[config.mk]
export PLATFORM = ihp-sg13g2
export DESIGN_NAME = pc_gen_btb_flat
export DESIGN_NICKNAME = d
export VERILOG_FILES = /design/src/rtl/pc_gen_btb_if.sv /design/src/rtl/pc_gen_btb.sv /design/src/flat_wrapper.sv
export SDC_FILE = /design/constraint.sdc
export NUM_CORES = 2
export LEC_CHECK = 0
export ABC_CLOCK_PERIOD_IN_PS = 3550
export BUFFER_PORTS_ARGS = -buffer_cell sg13g2_buf_4
export CAP_MARGIN = 40
export CORE_MARGIN = 35
export CORE_UTILIZATION = 32
export CTS_BUF_LIST = sg13g2_buf_8
export DETAILED_ROUTE_END_ITERATION = 8
export GPL_ROUTABILITY_DRIVEN = 0
export PLACE_DENSITY = 0.56
export RECOVER_POWER = 25
export SYNTH_ARGS = -nofsm -noshare
export SYNTH_HDL_FRONTEND = slang
export SYNTH_SLANG_ARGS = --single-unit
[constraint.sdc]
create_clock -name clk -period 3.55 [get_ports clk]
set_clock_uncertainty 0.2 [all_clocks]
set_input_delay 0.355 -clock clk [delete_from_list [all_inputs] [get_ports clk]]
set_output_delay 0.355 -clock clk [all_outputs]
set_load 0.02 [all_outputs]
[src/rtl/pc_gen_btb_if.sv]
// Fetch-PC unit interface: redirect sources, BTB training and the fetch PC / prediction.
// The master drives the redirect and training inputs; the slave is the PC generator.
interface pc_gen_btb_if #(
    parameter int XLEN = 64
);
    logic            trap_valid;
    logic [XLEN-1:0] trap_pc;
    logic            redirect_valid;
    logic [XLEN-1:0] redirect_pc;
    logic            stall;
    logic            if_jump_valid;
    logic [XLEN-1:0] if_jump_pc;
    logic            upd_valid;
    logic [XLEN-1:0] upd_pc;
    logic [XLEN-1:0] upd_target;
    logic            upd_taken;
    logic [XLEN-1:0] pc;
    logic            pc_valid;
    logic            pred_taken;
    logic [XLEN-1:0] pred_target;

    modport master (
        output trap_valid, trap_pc, redirect_valid, redirect_pc, stall,
               if_jump_valid, if_jump_pc, upd_valid, upd_pc, upd_target, upd_taken,
        input  pc, pc_valid, pred_taken, pred_target
    );

    modport slave (
        input  trap_valid, trap_pc, redirect_valid, redirect_pc, stall,
               if_jump_valid, if_jump_pc, upd_valid, upd_pc, upd_target, upd_taken,
        output pc, pc_valid, pred_taken, pred_target
    );
endinterface

[src/rtl/pc_gen_btb.sv]
// Next-PC generator with a direct-mapped branch target buffer (2-bit counters),
// looked up on the current fetch PC and trained by EX-stage branch resolution.
module pc_gen_btb #(
    parameter int              XLEN        = 64,
    parameter logic [XLEN-1:0] RESET_VEC   = '0,
    parameter int              BTB_ENTRIES = 16,
    parameter int              INST_BYTES  = 4
) (
    input  logic         clk,
    input  logic         rst,
    pc_gen_btb_if.slave  bus
);
    localparam int IDX  = $clog2(BTB_ENTRIES);
    localparam int OFF  = $clog2(INST_BYTES);
    localparam int TAGW = XLEN - OFF - IDX;

    logic [XLEN-1:0]        r_pc;
    logic                   r_pc_valid;
    logic [BTB_ENTRIES-1:0] r_valid;
    logic [TAGW-1:0]        r_tag    [BTB_ENTRIES];
    logic [XLEN-1:0]        r_target [BTB_ENTRIES];
    logic [1:0]             r_ctr    [BTB_ENTRIES];

    logic [IDX-1:0]  w_lk_idx;
    logic [TAGW-1:0] w_lk_tag;
    logic            w_lk_hit;
    logic            w_pred_taken;
    logic [XLEN-1:0] w_pred_target;
    logic [XLEN-1:0] w_next_pc;
    logic [IDX-1:0]  w_up_idx;
    logic [TAGW-1:0] w_up_tag;
    logic            w_up_hit;
    logic [1:0]      w_ctr_cur;
    logic [1:0]      w_ctr_next;

    assign w_lk_idx = r_pc[OFF+IDX-1:OFF];
    assign w_lk_tag = r_pc[XLEN-1:OFF+IDX];
    assign w_up_idx = bus.upd_pc[OFF+IDX-1:OFF];
    assign w_up_tag = bus.upd_pc[XLEN-1:OFF+IDX];

    // Combinational BTB lookup on the current fetch PC (sees pre-update contents).
    always_comb begin
        w_lk_hit      = r_valid[w_lk_idx] && (r_tag[w_lk_idx] == w_lk_tag);
        w_pred_taken  = w_lk_hit && r_ctr[w_lk_idx][1];
        w_pred_target = '0;
        if (w_pred_taken) begin
            w_pred_target = r_target[w_lk_idx];
        end else begin
            w_pred_target = '0;
        end
    end

    // Next-PC priority select; PC holds until the unit has left reset.
    always_comb begin
        w_next_pc = r_pc;
        if (!r_pc_valid) begin
            w_next_pc = r_pc;
        end else if (bus.trap_valid) begin
            w_next_pc = bus.trap_pc;
        end else if (bus.redirect_valid) begin
            w_next_pc = bus.redirect_pc;
        end else if (bus.stall) begin
            w_next_pc = r_pc;
        end else if (bus.if_jump_valid) begin
            w_next_pc = bus.if_jump_pc;
        end else if (w_pred_taken) begin
            w_next_pc = w_pred_target;
        end else begin
            w_next_pc = r_pc + XLEN'(INST_BYTES);
        end
    end

    // Saturating counter step for the entry being trained.
    always_comb begin
        w_up_hit   = r_valid[w_up_idx] && (r_tag[w_up_idx] == w_up_tag);
        w_ctr_cur  = r_ctr[w_up_idx];
        w_ctr_next = w_ctr_cur;
        case (bus.upd_taken)
            1'b1:    w_ctr_next = (w_ctr_cur == 2'b11) ? w_ctr_cur : w_ctr_cur + 2'd1;
            1'b0:    w_ctr_next = (w_ctr_cur == 2'b00) ? w_ctr_cur : w_ctr_cur - 2'd1;
            default: w_ctr_next = w_ctr_cur;
        endcase
    end

    // Fetch PC and its valid flag.
    always_ff @(posedge clk or negedge rst) begin
        if (!rst) begin
            r_pc       <= RESET_VEC;
            r_pc_valid <= 1'b0;
        end else begin
            r_pc       <= w_next_pc;
            r_pc_valid <= 1'b1;
        end
    end

    // BTB valid bits: only a taken miss allocates; reset invalidates everything.
    always_ff @(posedge clk or negedge rst) begin
        if (!rst) begin
            r_valid <= '0;
        end else if (bus.upd_valid && !w_up_hit && bus.upd_taken) begin
            r_valid[w_up_idx] <= 1'b1;
        end else begin
            r_valid <= r_valid;
        end
    end

    // BTB payload; contents behind a cleared valid bit are never observed.
    always_ff @(posedge clk) begin
        if (rst && bus.upd_valid) begin
            if (w_up_hit) begin
                r_ctr[w_up_idx] <= w_ctr_next;
                if (bus.upd_taken) begin
                    r_target[w_up_idx] <= bus.upd_target;
                end
            end else if (bus.upd_taken) begin
                r_tag[w_up_idx]    <= w_up_tag;
                r_target[w_up_idx] <= bus.upd_target;
                r_ctr[w_up_idx]    <= 2'b10;
            end
        end
    end

    assign bus.pc          = r_pc;
    assign bus.pc_valid    = r_pc_valid;
    assign bus.pred_taken  = w_pred_taken;
    assign bus.pred_target = w_pred_target;
endmodule

[src/flat_wrapper.sv]
// flat-port wrapper written by rule: the top's interface ports become plain ports
module pc_gen_btb_flat 
#(
    parameter int              XLEN        = 64,
    parameter logic [XLEN-1:0] RESET_VEC   = '0,
    parameter int              BTB_ENTRIES = 16,
    parameter int              INST_BYTES  = 4
)
  (clk, rst, bus_trap_valid, bus_trap_pc, bus_redirect_valid, bus_redirect_pc, bus_stall, bus_if_jump_valid, bus_if_jump_pc, bus_upd_valid, bus_upd_pc, bus_upd_target, bus_upd_taken, bus_pc, bus_pc_valid, bus_pred_taken, bus_pred_target);
  pc_gen_btb_if #(.XLEN(XLEN)) bus_i ();
  input  logic clk;
  input  logic rst;
  input wire logic [$bits(bus_i.trap_valid)-1:0] bus_trap_valid;
  input wire logic [$bits(bus_i.trap_pc)-1:0] bus_trap_pc;
  input wire logic [$bits(bus_i.redirect_valid)-1:0] bus_redirect_valid;
  input wire logic [$bits(bus_i.redirect_pc)-1:0] bus_redirect_pc;
  input wire logic [$bits(bus_i.stall)-1:0] bus_stall;
  input wire logic [$bits(bus_i.if_jump_valid)-1:0] bus_if_jump_valid;
  input wire logic [$bits(bus_i.if_jump_pc)-1:0] bus_if_jump_pc;
  input wire logic [$bits(bus_i.upd_valid)-1:0] bus_upd_valid;
  input wire logic [$bits(bus_i.upd_pc)-1:0] bus_upd_pc;
  input wire logic [$bits(bus_i.upd_target)-1:0] bus_upd_target;
  input wire logic [$bits(bus_i.upd_taken)-1:0] bus_upd_taken;
  output wire logic [$bits(bus_i.pc)-1:0] bus_pc;
  output wire logic [$bits(bus_i.pc_valid)-1:0] bus_pc_valid;
  output wire logic [$bits(bus_i.pred_taken)-1:0] bus_pred_taken;
  output wire logic [$bits(bus_i.pred_target)-1:0] bus_pred_target;
  assign bus_i.trap_valid = bus_trap_valid;
  assign bus_i.trap_pc = bus_trap_pc;
  assign bus_i.redirect_valid = bus_redirect_valid;
  assign bus_i.redirect_pc = bus_redirect_pc;
  assign bus_i.stall = bus_stall;
  assign bus_i.if_jump_valid = bus_if_jump_valid;
  assign bus_i.if_jump_pc = bus_if_jump_pc;
  assign bus_i.upd_valid = bus_upd_valid;
  assign bus_i.upd_pc = bus_upd_pc;
  assign bus_i.upd_target = bus_upd_target;
  assign bus_i.upd_taken = bus_upd_taken;
  assign bus_pc = bus_i.pc;
  assign bus_pc_valid = bus_i.pc_valid;
  assign bus_pred_taken = bus_i.pred_taken;
  assign bus_pred_target = bus_i.pred_target;
  pc_gen_btb #(.XLEN(XLEN), .RESET_VEC(RESET_VEC), .BTB_ENTRIES(BTB_ENTRIES), .INST_BYTES(INST_BYTES)) u_core (.clk(clk), .rst(rst), .bus(bus_i));
endmodule
[ihp-sg13g2_excerpts/config.mk]
# Excerpt of ihp-sg13g2/config.mk
# The design's config.mk overrides what is set with ?=.
export DONT_USE_CELLS += \
sg13g2_lgcp_1 \
sg13g2_sighold \
sg13g2_slgcp_1 \
sg13g2_dfrbp_2
export CORE_MARGIN ?= 17.5
export PLACE_DENSITY ?= 0.65
export MIN_ROUTING_LAYER    ?= Metal2
export MAX_ROUTING_LAYER    ?= Metal5
[ihp-sg13g2_excerpts/tech.lef]
# Excerpt of ihp-sg13g2/lef/sg13g2_tech.lef
LAYER Metal1
  TYPE ROUTING ;
  DIRECTION HORIZONTAL ;
  PITCH 0.42 ;
  WIDTH 0.16 ;
END Metal1
LAYER Metal2
  TYPE ROUTING ;
  DIRECTION VERTICAL ;
  PITCH 0.48 ;
  WIDTH 0.20 ;
END Metal2
LAYER Metal3
  TYPE ROUTING ;
  DIRECTION HORIZONTAL ;
  PITCH 0.42 ;
  WIDTH 0.20 ;
END Metal3
LAYER Metal4
  TYPE ROUTING ;
  DIRECTION VERTICAL ;
  PITCH 0.48 ;
  WIDTH 0.20 ;
END Metal4
LAYER Metal5
  TYPE ROUTING ;
  DIRECTION HORIZONTAL ;
  PITCH 0.42 ;
  WIDTH 0.20 ;
END Metal5
# Excerpt of ihp-sg13g2/lef/sg13g2_stdcell.lef
SITE CoreSite
  CLASS CORE ;
  SIZE 0.48 BY 3.78 ;
END CoreSite
[ihp-sg13g2_excerpts/setRC.tcl]
# Excerpt of ihp-sg13g2/setRC.tcl
# kohm/um and pF/um, for estimates until the routed wires are extracted.
set_layer_rc -layer Metal2 -resistance 2.53519E-03 -capacitance 1.69121E-04
set_layer_rc -layer Metal3 -resistance 1.54329E-03 -capacitance 1.82832E-04
set_layer_rc -layer Metal4 -resistance 6.31424E-04 -capacitance 1.66454E-04
set_layer_rc -layer Metal5 -resistance 6.84051E-04 -capacitance 8.57431E-05
set_wire_rc -signal -resistance 2.07259E-03 -capacitance 1.73072E-04
set_wire_rc -clock -resistance 2.48603E-03 -capacitance 1.44812E-04
[ihp-sg13g2_excerpts/cells.lib]
/* An excerpt, not the whole library; the values are those that the flow read. Cells: for some kinds
   of gate, the type with the most instances after synthesis. It also covers part of the worst setup
   path after synthesis. Some of that path's arcs have their delay table, with only the index points
   near the path's slews and loads. Of an arc's conditions, only those that set its delay on the
   path are kept. Everything else is left out. */
/* ihp-sg13g2/lib/sg13g2_stdcell_typ_1p20V_25C.lib */
library (sg13g2_stdcell_typ_1p20V_25C) {
  delay_model : table_lookup;
  capacitive_load_unit (1,pf);
  leakage_power_unit : "1pW";
  time_unit : "1ns";
  voltage_unit : "1V";
  input_threshold_pct_fall : 50;
  input_threshold_pct_rise : 50;
  nom_temperature : 25;
  nom_voltage : 1.2;
  output_threshold_pct_fall : 50;
  output_threshold_pct_rise : 50;
  slew_lower_threshold_pct_fall : 20;
  slew_lower_threshold_pct_rise : 20;
  slew_upper_threshold_pct_fall : 80;
  slew_upper_threshold_pct_rise : 80;
  operating_conditions (sg13g2_stdcell_typ_1p20V_25C) {
    process : 1;
    temperature : 25;
    voltage : 1.2;
  }
  lu_table_template (TIMING_DELAY_7x7ds1) {
    variable_1 : input_net_transition;
    variable_2 : total_output_net_capacitance;
  }
  cell (sg13g2_buf_4) {
    area : 14.5152;
    pin (X) {
      direction : "output";
      function : "A";
      max_capacitance : 1.2;
      timing () {
        related_pin : "A";
        timing_sense : positive_unate;
        timing_type : combinational;
        cell_fall (TIMING_DELAY_7x7ds1) {
          index_1 ("0.0186, 0.0966");
          index_2 ("0.001, 0.0936");
          values ( \
            "0.0624446, 0.126646", \
            "0.0998451, 0.165055" \
          );
        }
      }
    }
    pin (A) {
      direction : "input";
      capacitance : 0.00370215;
      rise_capacitance : 0.0038592;
      fall_capacitance : 0.00354511;
    }
  }
  cell (sg13g2_dfrbpq_1) {
    area : 48.9888;
    cell_leakage_power : 510.516;
    pin (Q) {
      direction : "output";
      function : "IQ";
      max_capacitance : 0.3;
      timing () {
        related_pin : "CLK";
        timing_sense : non_unate;
        timing_type : rising_edge;
        cell_rise (TIMING_DELAY_7x7ds1) {
          index_1 ("0.0186, 0.0966, 0.174");
          index_2 ("0.0234, 0.039");
          values ( \
            "0.221556, 0.264872", \
            "0.259702, 0.303134", \
            "0.28525, 0.328671" \
          );
        }
      }
    }
    pin (CLK) {
      direction : "input";
      capacitance : 0.00276968;
      rise_capacitance : 0.00296935;
      fall_capacitance : 0.00253673;
    }
    pin (D) {
      direction : "input";
      capacitance : 0.00141962;
      rise_capacitance : 0.00140953;
      fall_capacitance : 0.00142972;
    }
    pin (RESET_B) {
      direction : "input";
      capacitance : 0.00508666;
      rise_capacitance : 0.00509659;
      fall_capacitance : 0.00507838;
    }
    ff (IQ,IQN) {
      clear : "RESET_B'";
      clocked_on : "CLK";
      next_state : "D";
    }
  }
  cell (sg13g2_mux2_1) {
    area : 18.144;
    cell_leakage_power : 246.339;
    pin (X) {
      direction : "output";
      function : "(!S*A0)+(S*A1)";
      max_capacitance : 0.3;
    }
    pin (A0) {
      direction : "input";
      capacitance : 0.00278055;
      rise_capacitance : 0.00282301;
      fall_capacitance : 0.00273808;
    }
    pin (A1) {
      direction : "input";
      capacitance : 0.00288461;
      rise_capacitance : 0.0029269;
      fall_capacitance : 0.00284232;
    }
    pin (S) {
      direction : "input";
      capacitance : 0.00505031;
      rise_capacitance : 0.00509659;
      fall_capacitance : 0.00500403;
    }
  }
  cell (sg13g2_nand2_1) {
    area : 7.2576;
    cell_leakage_power : 81.2456;
    pin (Y) {
      direction : "output";
      function : "!(A*B)";
      max_capacitance : 0.3;
    }
    pin (A) {
      direction : "input";
      capacitance : 0.00288593;
      rise_capacitance : 0.00292764;
      fall_capacitance : 0.00284422;
    }
    pin (B) {
      direction : "input";
      capacitance : 0.00297812;
      rise_capacitance : 0.00309603;
      fall_capacitance : 0.0028602;
    }
  }
  cell (sg13g2_nand4_1) {
    area : 10.8864;
    pin (Y) {
      direction : "output";
      function : "!(A*B*C*D)";
      max_capacitance : 0.3;
      timing () {
        related_pin : "D";
        timing_sense : negative_unate;
        timing_type : combinational;
        cell_fall (TIMING_DELAY_7x7ds1) {
          index_1 ("0.0966, 0.174, 0.3294");
          index_2 ("0.001, 0.0234, 0.039");
          values ( \
            "0.108794, 0.289985, 0.412895", \
            "0.1265, 0.313436, 0.436884", \
            "0.15249, 0.354015, 0.480567" \
          );
        }
      }
    }
    pin (A) {
      direction : "input";
      capacitance : 0.00287103;
      rise_capacitance : 0.00290247;
      fall_capacitance : 0.00283958;
    }
    pin (B) {
      direction : "input";
      capacitance : 0.00301034;
      rise_capacitance : 0.00310698;
      fall_capacitance : 0.00291369;
    }
    pin (C) {
      direction : "input";
      capacitance : 0.00302907;
      rise_capacitance : 0.00313842;
      fall_capacitance : 0.00291972;
    }
    pin (D) {
      direction : "input";
      capacitance : 0.00299934;
      rise_capacitance : 0.00312127;
      fall_capacitance : 0.00287742;
    }
  }
  cell (sg13g2_xor2_1) {
    area : 14.5152;
    pin (X) {
      direction : "output";
      function : "(A^B)";
      max_capacitance : 0.3;
      timing () {
        related_pin : "B";
        timing_sense : positive_unate;
        timing_type : combinational;
        when : "!A";
        cell_fall (TIMING_DELAY_7x7ds1) {
          index_1 ("0.0186, 0.0966");
          index_2 ("0.001, 0.0234");
          values ( \
            "0.0809645, 0.141876", \
            "0.112178, 0.174534" \
          );
        }
      }
    }
    pin (A) {
      direction : "input";
      capacitance : 0.00574527;
      rise_capacitance : 0.00581365;
      fall_capacitance : 0.00567688;
    }
    pin (B) {
      direction : "input";
      capacitance : 0.00513561;
      rise_capacitance : 0.00521677;
      fall_capacitance : 0.00505445;
    }
  }
}
# [Word-level counts from Yosys, hierarchy flattened]
# Memory sizes are Yosys's and may differ from the RTL's.
# Index checks and enable logic that the tools add are counted.
[totals] mem_bits_rw=1984 mem_count=3 output_inout_bits=130 ff_bits=81 word_cells=57
[op_classes] reduce_logical=10 bitwise=4 n_mux=27 magnitude_cmp=3 add_sub_neg=3 n_eq_ne=4
[memory_table] name="u_core.r_target" words=16 word_bits=64 rd=1 rd_clocked_by_memory_dff=0 wr=1 line="pc_gen_btb.sv:21" source="logic [XLEN-1:0] r_target [BTB_ENTRIES];"
[memory_table] name="u_core.r_tag" words=16 word_bits=58 rd=2 rd_clocked_by_memory_dff=0 wr=1 line="pc_gen_btb.sv:20" source="logic [TAGW-1:0] r_tag [BTB_ENTRIES];"
[memory_table] name="u_core.r_ctr" words=16 word_bits=2 rd=2 rd_clocked_by_memory_dff=0 wr=1 line="pc_gen_btb.sv:22" source="logic [1:0] r_ctr [BTB_ENTRIES];"
[op_table] op="64-bit 2-to-1 mux" count=7
[op_table] op="58-bit equality test" count=2
[op_table] op="64-bit by 3-bit adder with 64-bit output, second input constant" count=1
[op_table] op="16-bit OR" count=1
[op_table] op="1-bit 2-to-1 mux" count=13
[op_table] op="4-bit by 5-bit < comparator with 1-bit output, second input constant" count=2
[op_table] op="1-bit binary-select mux with 4-bit select" count=2
[op_table] op="1-bit logical AND" count=7
[op_table] op="2-bit 2-to-1 mux" count=3
[op_table] op="1-bit demux with 4-bit select" count=1
[op_table] op="4-bit by 1-bit greater-or-equal comparator with 1-bit output, second input constant" count=1
[op_table] op="2-bit case mux with 2 select lines" count=1
[op_table] op="3-bit != test, second input constant" count=1
[op_table] op="2-bit by 1-bit adder with 2-bit output, second input constant" count=1
[op_table] op="2-bit equality test, second input constant" count=1
[op_table] op="2-bit logical NOT" count=1
[op_table] op="1-bit OR" count=2
[op_table] op="2-bit AND reduction" count=1
[op_table] op="2-bit by 1-bit subtractor with 2-bit output, second input constant" count=1
[op_table] op="1-bit logical NOT" count=1
[op_table] op="1-bit NOT" count=1

# [Depth between registers and ports, before layout]
[depth] depth_word=10 ltp_mapped=20

# [Worst setup path after synthesis]
# OpenSTA, ideal clock, no wires.
[synth_timing] path_kind="reg2out" from="register u_core.r_pc[2], in the netlist u_core.bus.pc[2]" to="output port bus_pred_target[10]" n_path_buf=8 required_time_ps=2995 path_stages_with_launch=18 slack_ps=694 arrival_ps=2301 path_cell_list="dfrbpq_1 > buf_8 > buf_8 > buf_8 > mux4_1 > mux2_1 > mux2_1 > xor2_1 > nor4_1 > nand4_1 > or4_1 > buf_2 > or3_1 > buf_2 > buf_8 > buf_4 > buf_4 > nor2_1"
[synth_via] elab_chain_len=5
[synth_lines] item="start, declared" line="pc_gen_btb.sv:17" source="logic [XLEN-1:0] r_pc;"
[synth_lines] item="start signal, assigned" line="pc_gen_btb.sv:91" source="r_pc <= w_next_pc;"
[synth_lines] item="memory 16 x 58 bit or 1-bit binary-select mux with 4-bit select (tied branches)"
[synth_lines] item="58-bit equality test or 1-bit 2-to-1 mux (tied branches)" line="pc_gen_btb.sv:43" source="w_lk_hit = r_valid[w_lk_idx] && (r_tag[w_lk_idx] == w_lk_tag);"
[synth_lines] item="1-bit logical AND" line="pc_gen_btb.sv:43"
[synth_lines] item="1-bit logical AND" line="pc_gen_btb.sv:44" source="w_pred_taken = w_lk_hit && r_ctr[w_lk_idx][1];"
[synth_lines] item="64-bit 2-to-1 mux (*)" line="pc_gen_btb.sv:46" source="if (w_pred_taken) begin"
[synth_lines] item="end, declared" line="flat_wrapper.sv:27" source="output wire logic [$bits(bus_i.pred_target)-1:0] bus_pred_target;"
# Every way passes the cells marked *; elsewhere a longest branch is shown, timed or not. The select of a mux whose other input is x is not followed.

# [Worst setup path after layout]
[layout_timing] from="register u_core.r_pc[2], in the netlist u_core.bus.pc[2]" to="register u_core.r_pc[53], in the netlist u_core.bus.pc[53]"
[layout_via] elab_chain_len=10
[layout_lines] item="memory 16 x 58 bit or 1-bit binary-select mux with 4-bit select (tied branches)"
[layout_lines] item="58-bit equality test or 1-bit 2-to-1 mux (tied branches)" line="pc_gen_btb.sv:43"
[layout_lines] item="1-bit logical AND" line="pc_gen_btb.sv:43"
[layout_lines] item="1-bit logical AND" line="pc_gen_btb.sv:44"
[layout_lines] item="64-bit 2-to-1 mux" line="pc_gen_btb.sv:46"
[layout_lines] item="64-bit 2-to-1 mux (*)" line="pc_gen_btb.sv:66" source="end else if (w_pred_taken) begin"
[layout_lines] item="64-bit 2-to-1 mux (*)" line="pc_gen_btb.sv:64" source="end else if (bus.if_jump_valid) begin"
[layout_lines] item="64-bit 2-to-1 mux (*)" line="pc_gen_btb.sv:62" source="end else if (bus.stall) begin"
[layout_lines] item="64-bit 2-to-1 mux (*)" line="pc_gen_btb.sv:60" source="end else if (bus.redirect_valid) begin"
[layout_lines] item="64-bit 2-to-1 mux (*)" line="pc_gen_btb.sv:58" source="end else if (bus.trap_valid) begin"
# Marks and branches as above.
# A chain may end at the register's enable or synchronous reset.

# [The excerpt's cells in the synthesized netlist]
[synth_cell_usage] cell_type="dfrbpq_1" count=2065 area_um2=101161.9
[synth_cell_usage] cell_type="mux2_1" count=1541 area_um2=27959.9
[synth_cell_usage] cell_type="nand2_1" count=905 area_um2=6568.1
[synth_cell_usage] cell_type="buf_4" count=125 area_um2=1814.4
[synth_cell_usage] cell_type="nand4_1" count=53 area_um2=577.0
[synth_cell_usage] cell_type="xor2_1" count=33 area_um2=479.0
[synth_cell_usage] cell_type="other types (29)" count=3747 area_um2=58664.8
[synth_cell_usage] cell_type="all cells" count=8469 area_um2=197225.1

# [Cell delays on the worst setup path before layout]
# OpenSTA, ideal clock, no wires.
[synth_launch] path_kind="reg2out" launch_clock_arrival_ns=0.0000
[synth_path_arcs] cell_type="dfrbpq_1" pins="CLK->Q" edge_in_out="rise->rise" input_transition_ns=0.0000 load_cap_pF=0.0287 arc_delay_ns=0.2272 t_out_ns=0.2272
[synth_path_arcs] cell_type="buf_8" pins="A->X" edge_in_out="rise->rise" input_transition_ns=0.1244 load_cap_pF=0.0261 arc_delay_ns=0.1126 t_out_ns=0.3398
[synth_path_arcs] cell_type="buf_8" pins="A->X" edge_in_out="rise->rise" input_transition_ns=0.0313 load_cap_pF=0.0550 arc_delay_ns=0.0832 t_out_ns=0.4230
[synth_path_arcs] cell_type="buf_8" pins="A->X" edge_in_out="rise->rise" input_transition_ns=0.0410 load_cap_pF=0.0819 arc_delay_ns=0.0985 t_out_ns=0.5215
[synth_path_arcs] cell_type="mux4_1" pins="S0->X" edge_in_out="rise->fall" input_transition_ns=0.0542 load_cap_pF=0.0028 arc_delay_ns=0.2196 t_out_ns=0.7411
[synth_path_arcs] cell_type="mux2_1" pins="A1->X" edge_in_out="fall->fall" input_transition_ns=0.0380 load_cap_pF=0.0027 arc_delay_ns=0.1107 t_out_ns=0.8518
[synth_path_arcs] cell_type="mux2_1" pins="A0->X" edge_in_out="fall->fall" input_transition_ns=0.0349 load_cap_pF=0.0050 arc_delay_ns=0.1173 t_out_ns=0.9691
[synth_path_arcs] cell_type="xor2_1" pins="B->X" edge_in_out="fall->fall" input_transition_ns=0.0413 load_cap_pF=0.0030 arc_delay_ns=0.0956 t_out_ns=1.0647
[synth_path_arcs] cell_type="nor4_1" pins="A->Y" edge_in_out="fall->rise" input_transition_ns=0.0463 load_cap_pF=0.0031 arc_delay_ns=0.1502 t_out_ns=1.2148
[synth_path_arcs] cell_type="nand4_1" pins="D->Y" edge_in_out="rise->fall" input_transition_ns=0.1190 load_cap_pF=0.0026 arc_delay_ns=0.1268 t_out_ns=1.3416
[synth_path_arcs] cell_type="or4_1" pins="A->X" edge_in_out="fall->fall" input_transition_ns=0.0817 load_cap_pF=0.0026 arc_delay_ns=0.2136 t_out_ns=1.5552
[synth_path_arcs] cell_type="buf_2" pins="A->X" edge_in_out="fall->fall" input_transition_ns=0.0409 load_cap_pF=0.0110 arc_delay_ns=0.0849 t_out_ns=1.6401
[synth_path_arcs] cell_type="or3_1" pins="A->X" edge_in_out="fall->fall" input_transition_ns=0.0309 load_cap_pF=0.0026 arc_delay_ns=0.1425 t_out_ns=1.7826
[synth_path_arcs] cell_type="buf_2" pins="A->X" edge_in_out="fall->fall" input_transition_ns=0.0345 load_cap_pF=0.0120 arc_delay_ns=0.0832 t_out_ns=1.8658
[synth_path_arcs] cell_type="buf_8" pins="A->X" edge_in_out="fall->fall" input_transition_ns=0.0321 load_cap_pF=0.0578 arc_delay_ns=0.0895 t_out_ns=1.9554
[synth_path_arcs] cell_type="buf_4" pins="A->X" edge_in_out="fall->fall" input_transition_ns=0.0373 load_cap_pF=0.0304 arc_delay_ns=0.0919 t_out_ns=2.0473
[synth_path_arcs] cell_type="buf_4" pins="A->X" edge_in_out="fall->fall" input_transition_ns=0.0383 load_cap_pF=0.0307 arc_delay_ns=0.0926 t_out_ns=2.1398
[synth_path_arcs] cell_type="nor2_1" pins="A->Y" edge_in_out="fall->rise" input_transition_ns=0.0385 load_cap_pF=0.0200 arc_delay_ns=0.1607 t_out_ns=2.3005
[synth_capture] arrival_ns=2.3005 required_time_ns=2.9950 slack_ns=0.6945

==> metrics.md <==
| Metric | Value |
|---|---|
| Status | `complete, but fails checks` |
| Failing checks | `setup timing` |
| Final setup viols | `1541` |
| Post-Syn Instances | `8469` |
| Post-synthesis mux area share | `29.0%` |
| Most numerous cell in the Yosys netlist | `dfrbpq_1` |
| Post-synth cell types | `35` |
| Worst-Margin Slew | `695 ps` |
| Initial antenna violation count | `56` |
| WP data required | `3720 ps` |
| Fin nets | `12500` |
| Clk root buf | `buf_8` |
| Worst path bufs/invs | `22` |
| Largest family of logic cells by synthesized area | `multiplexers` |
| Syn Std Cell Area | `197000 um^2` |
| Pwr Total | `62100 uW` |
| Global-route usage over all layers | `10.3%` |
| Final worst slack | `-838 ps` |
| Post-synth top flop | `dfrbpq_1` |
| CTS tree | `done` |
| Complex-gate fraction of the synthesized area | `5.52%` |
| Xor-xnor portion of the synthesized cell area | `0.994%` |
| Synthesis Warnings | `1` |
| Clk sinks | `2065` |
| CP max-delay cell | `mux4_1` |
| Port buffer count | `455` |
| HP Class | `reg -> reg` |
| Final Hold Fails | `0` |
| Clk slew on worst S/H paths | `40 ps` |
| H-tree depth | `6` |
| Die outline width | `855 um` |
| Crit path capture type | `flip-flop` |
| First-pass GRT wire length | `821 mm` |
| Clock buffer depth | `4` |
| Crit Path Max Fanout | `8` |
| Largest net degree at the start of global routing | `9` |
| Drt drc | `0` |
| Leakage power | `24.7 uW` |
| Most used cell, CP | `buf_16` |
| Max-slew violation count | `0` |
| CP peak stage delay | `260 ps` |
| Max-fanout violation count | `0` |
| Max Cap Violations | `0` |
| Initial core utilization | `32.3%` |
| Min cycle time layout | `4390 ps` |
| Synth top area cells | `dfrbpq_1 51%, mux4_1 15%, mux2_1 14%` |
| Cell family with the largest share of critical-path delay | `buffers and inverters` |
| Die area | `731000 um^2` |
| Chip Height | `855 um` |
| Vias per cell | `6.59` |
| FMAX | `228 MHz` |
| Cell taking the most area after synthesis | `dfrbpq_1` |
| PwrDens | `256 nW/um^2` |
| Initial DRC Count | `5530` |
| Vias in the first global route | `83400` |
| Simple-Gate Fraction of Synth Area | `7.16%` |
| Later-pin clock latency in the skew report | `530 ps` |
| RSZ-0062 raised after global routing | `true` |
| Non-Filler Instances | `12200` |
| DR vias | `80300` |
| Dpl hpwl | `485 mm` |
| Final ANT Viol Nets | `0` |
| CP startpoint kind | `flip-flop` |
| CP arrival | `4560 ps` |
| Layout area overhead | `23.0%` |
| Placed insts | `11500` |
| Row count | `206` |
| DP Worst Slack | `-647 ps` |
| Share of layout cells above drive strength 1 | `13.3%` |
| Max rail drop VDD | `6.18 mV` |
| Total Wirelength | `608 mm` |
| Relative slew margins | `72.3%` |
| Cts bufs inserted | `333` |
| Well tap count | `0` |
| Share of the cycle needed by the critical path after routing | `124%` |
| Global route overflow | `0` |
| # fillers | `36100` |
| Avg Inst Size Synth | `23.3 um^2` |
| Synth top cells by count | `2065 x dfrbpq_1, 1541 x mux2_1, 905 x nand2_1` |
| WL/cell | `49.9 um` |
| Router iterations before antenna repair | `5` |
| Top-area cell type share of the netlist area | `51.3%` |
| Boundary Pins | `458` |
| Seq/Total Area, Yosys | `51.3%` |
| Synth Register Bits | `2065` |
| Crit path kind | `reg -> reg` |
| CORE AREA | `611000 um^2` |
| Utilization after layout | `39.7%` |
-- final cells by class --
class	count	area (um^2)	share of cell area [%]
Sequential cell	2065	101000	41.7
Multi-Input combinational cell	5298	84500	34.8
Timing Repair Buffer	2386	33500	13.8
Tie cell	1985	14400	5.94
Clock buffer	362	8540	3.52
Inverter	70	415	0.171
Antenna cell	8	43.5	0.0180
Clock inverter	4	34.5	0.0142
-- report_power, final --
group | total [uW] | internal (uW) | switching (uW)
clock network | 14000 | 7520 | 6470
registers | 37100 | 35500 | 1640
logic | 11000 | 5760 | 5220
-- through the flow --
step                      hold WS, ps  cell area, um^2  setup TNS (ps)
after floorplan                  68.8           212000               0
after global placement           81.2           227000         -281270
after detailed placement         86.6           227000         -215050
after CTS                       0.702           242000          -64010
after global routing             15.2           243000         -624570
final                            94.4           243000         -495940
-- worst paths after layout --
kind                                                    start                            end  slack [ps]  cells after the start
max in group asynchronous                                 rst  u_core.bus.pc[32]$_DFFE_PN0P_         820                      8
worst min-delay path            u_core.r_tag[7][33]$_DFFE_PP_  u_core.r_tag[7][33]$_DFFE_PP_          90                      2
worst min register to register  u_core.r_tag[7][33]$_DFFE_PP_  u_core.r_tag[7][33]$_DFFE_PP_          90                      2
worst max-delay path             u_core.bus.pc[2]$_DFFE_PN0P_  u_core.bus.pc[53]$_DFFE_PN0P_        -840                     32
min in group asynchronous                                 rst  u_core.bus.pc[60]$_DFFE_PN0P_         910                      3
worst max register to register   u_core.bus.pc[2]$_DFFE_PN0P_  u_core.bus.pc[53]$_DFFE_PN0P_        -840                     32
-- repair_timing --
action                     in CTS  in global routing
hold buffers                  289                  0
hold endpoints to repair     1247                  0
setup endpoints to repair     129                137
gates cloned                    0                  0
setup buffers                  14                 36
gates resized for setup       130                162
pin swaps                      21                 36
-- per-layer routing --
metal / vias up / global-route usage, % / wire length [um]
Metal5: - / 0.112 / 3140
Metal4: 155 / 0.504 / 23300
Metal3: 2446 / 18.0 / 290000
Metal2: 39100 / 22.8 / 292000
Metal1: 38600 / - / -
-- tightest hold or removal path, cell delays in order (launching register included) --
cell and delay (ps):
dfrbpq_1 190, nand2_1 40, o21ai_1 40
-- state kept, by name, summed over array words and instances (netlist names) --
name / cells
u_core.r_target: 1024
u_core.r_ctr: 32
u_core.bus.pc: 64
u_core.bus.pc_valid: 1
u_core.r_valid: 16
u_core.r_tag: 928
-- cells by family after synthesis --
| logic type | Yosys count |
|---|---|
| buffers and inverters | 1105 |
| AO/OA/AOI/OAI | 1123 |
| XOR/XNOR | 135 |
| flip-flops | 2065 |
| other | 1 |
| multiplexers | 2309 |
| AND/OR/NAND/NOR | 1731 |
-- cell usage in the layout, fill, tap and decap left out, types with 22 or more instances in the layout --
cell and count:
mux2_1 1535, a21o_1 22, mux4_1 768, buf_8 688, nor3_1 54, nor2_1 195
a221oi_1 82, o21ai_1 845, buf_2 266, tiehi 1985, buf_16 116, a21oi_1 70
xnor2_1 102, buf_4 459, a22oi_1 100, and2_1 47, inv_1 67, dlygate4sd3_1 289
nand3b_1 22, nand3_1 111, nand2b_1 151, dfrbpq_1 2062, nand4_1 53, nand2_1 904
buf_1 930, nor4_1 25, or2_1 42, xor2_1 33, nor2_2 44
No activity file was read; power rests on OpenSTA's default activity.
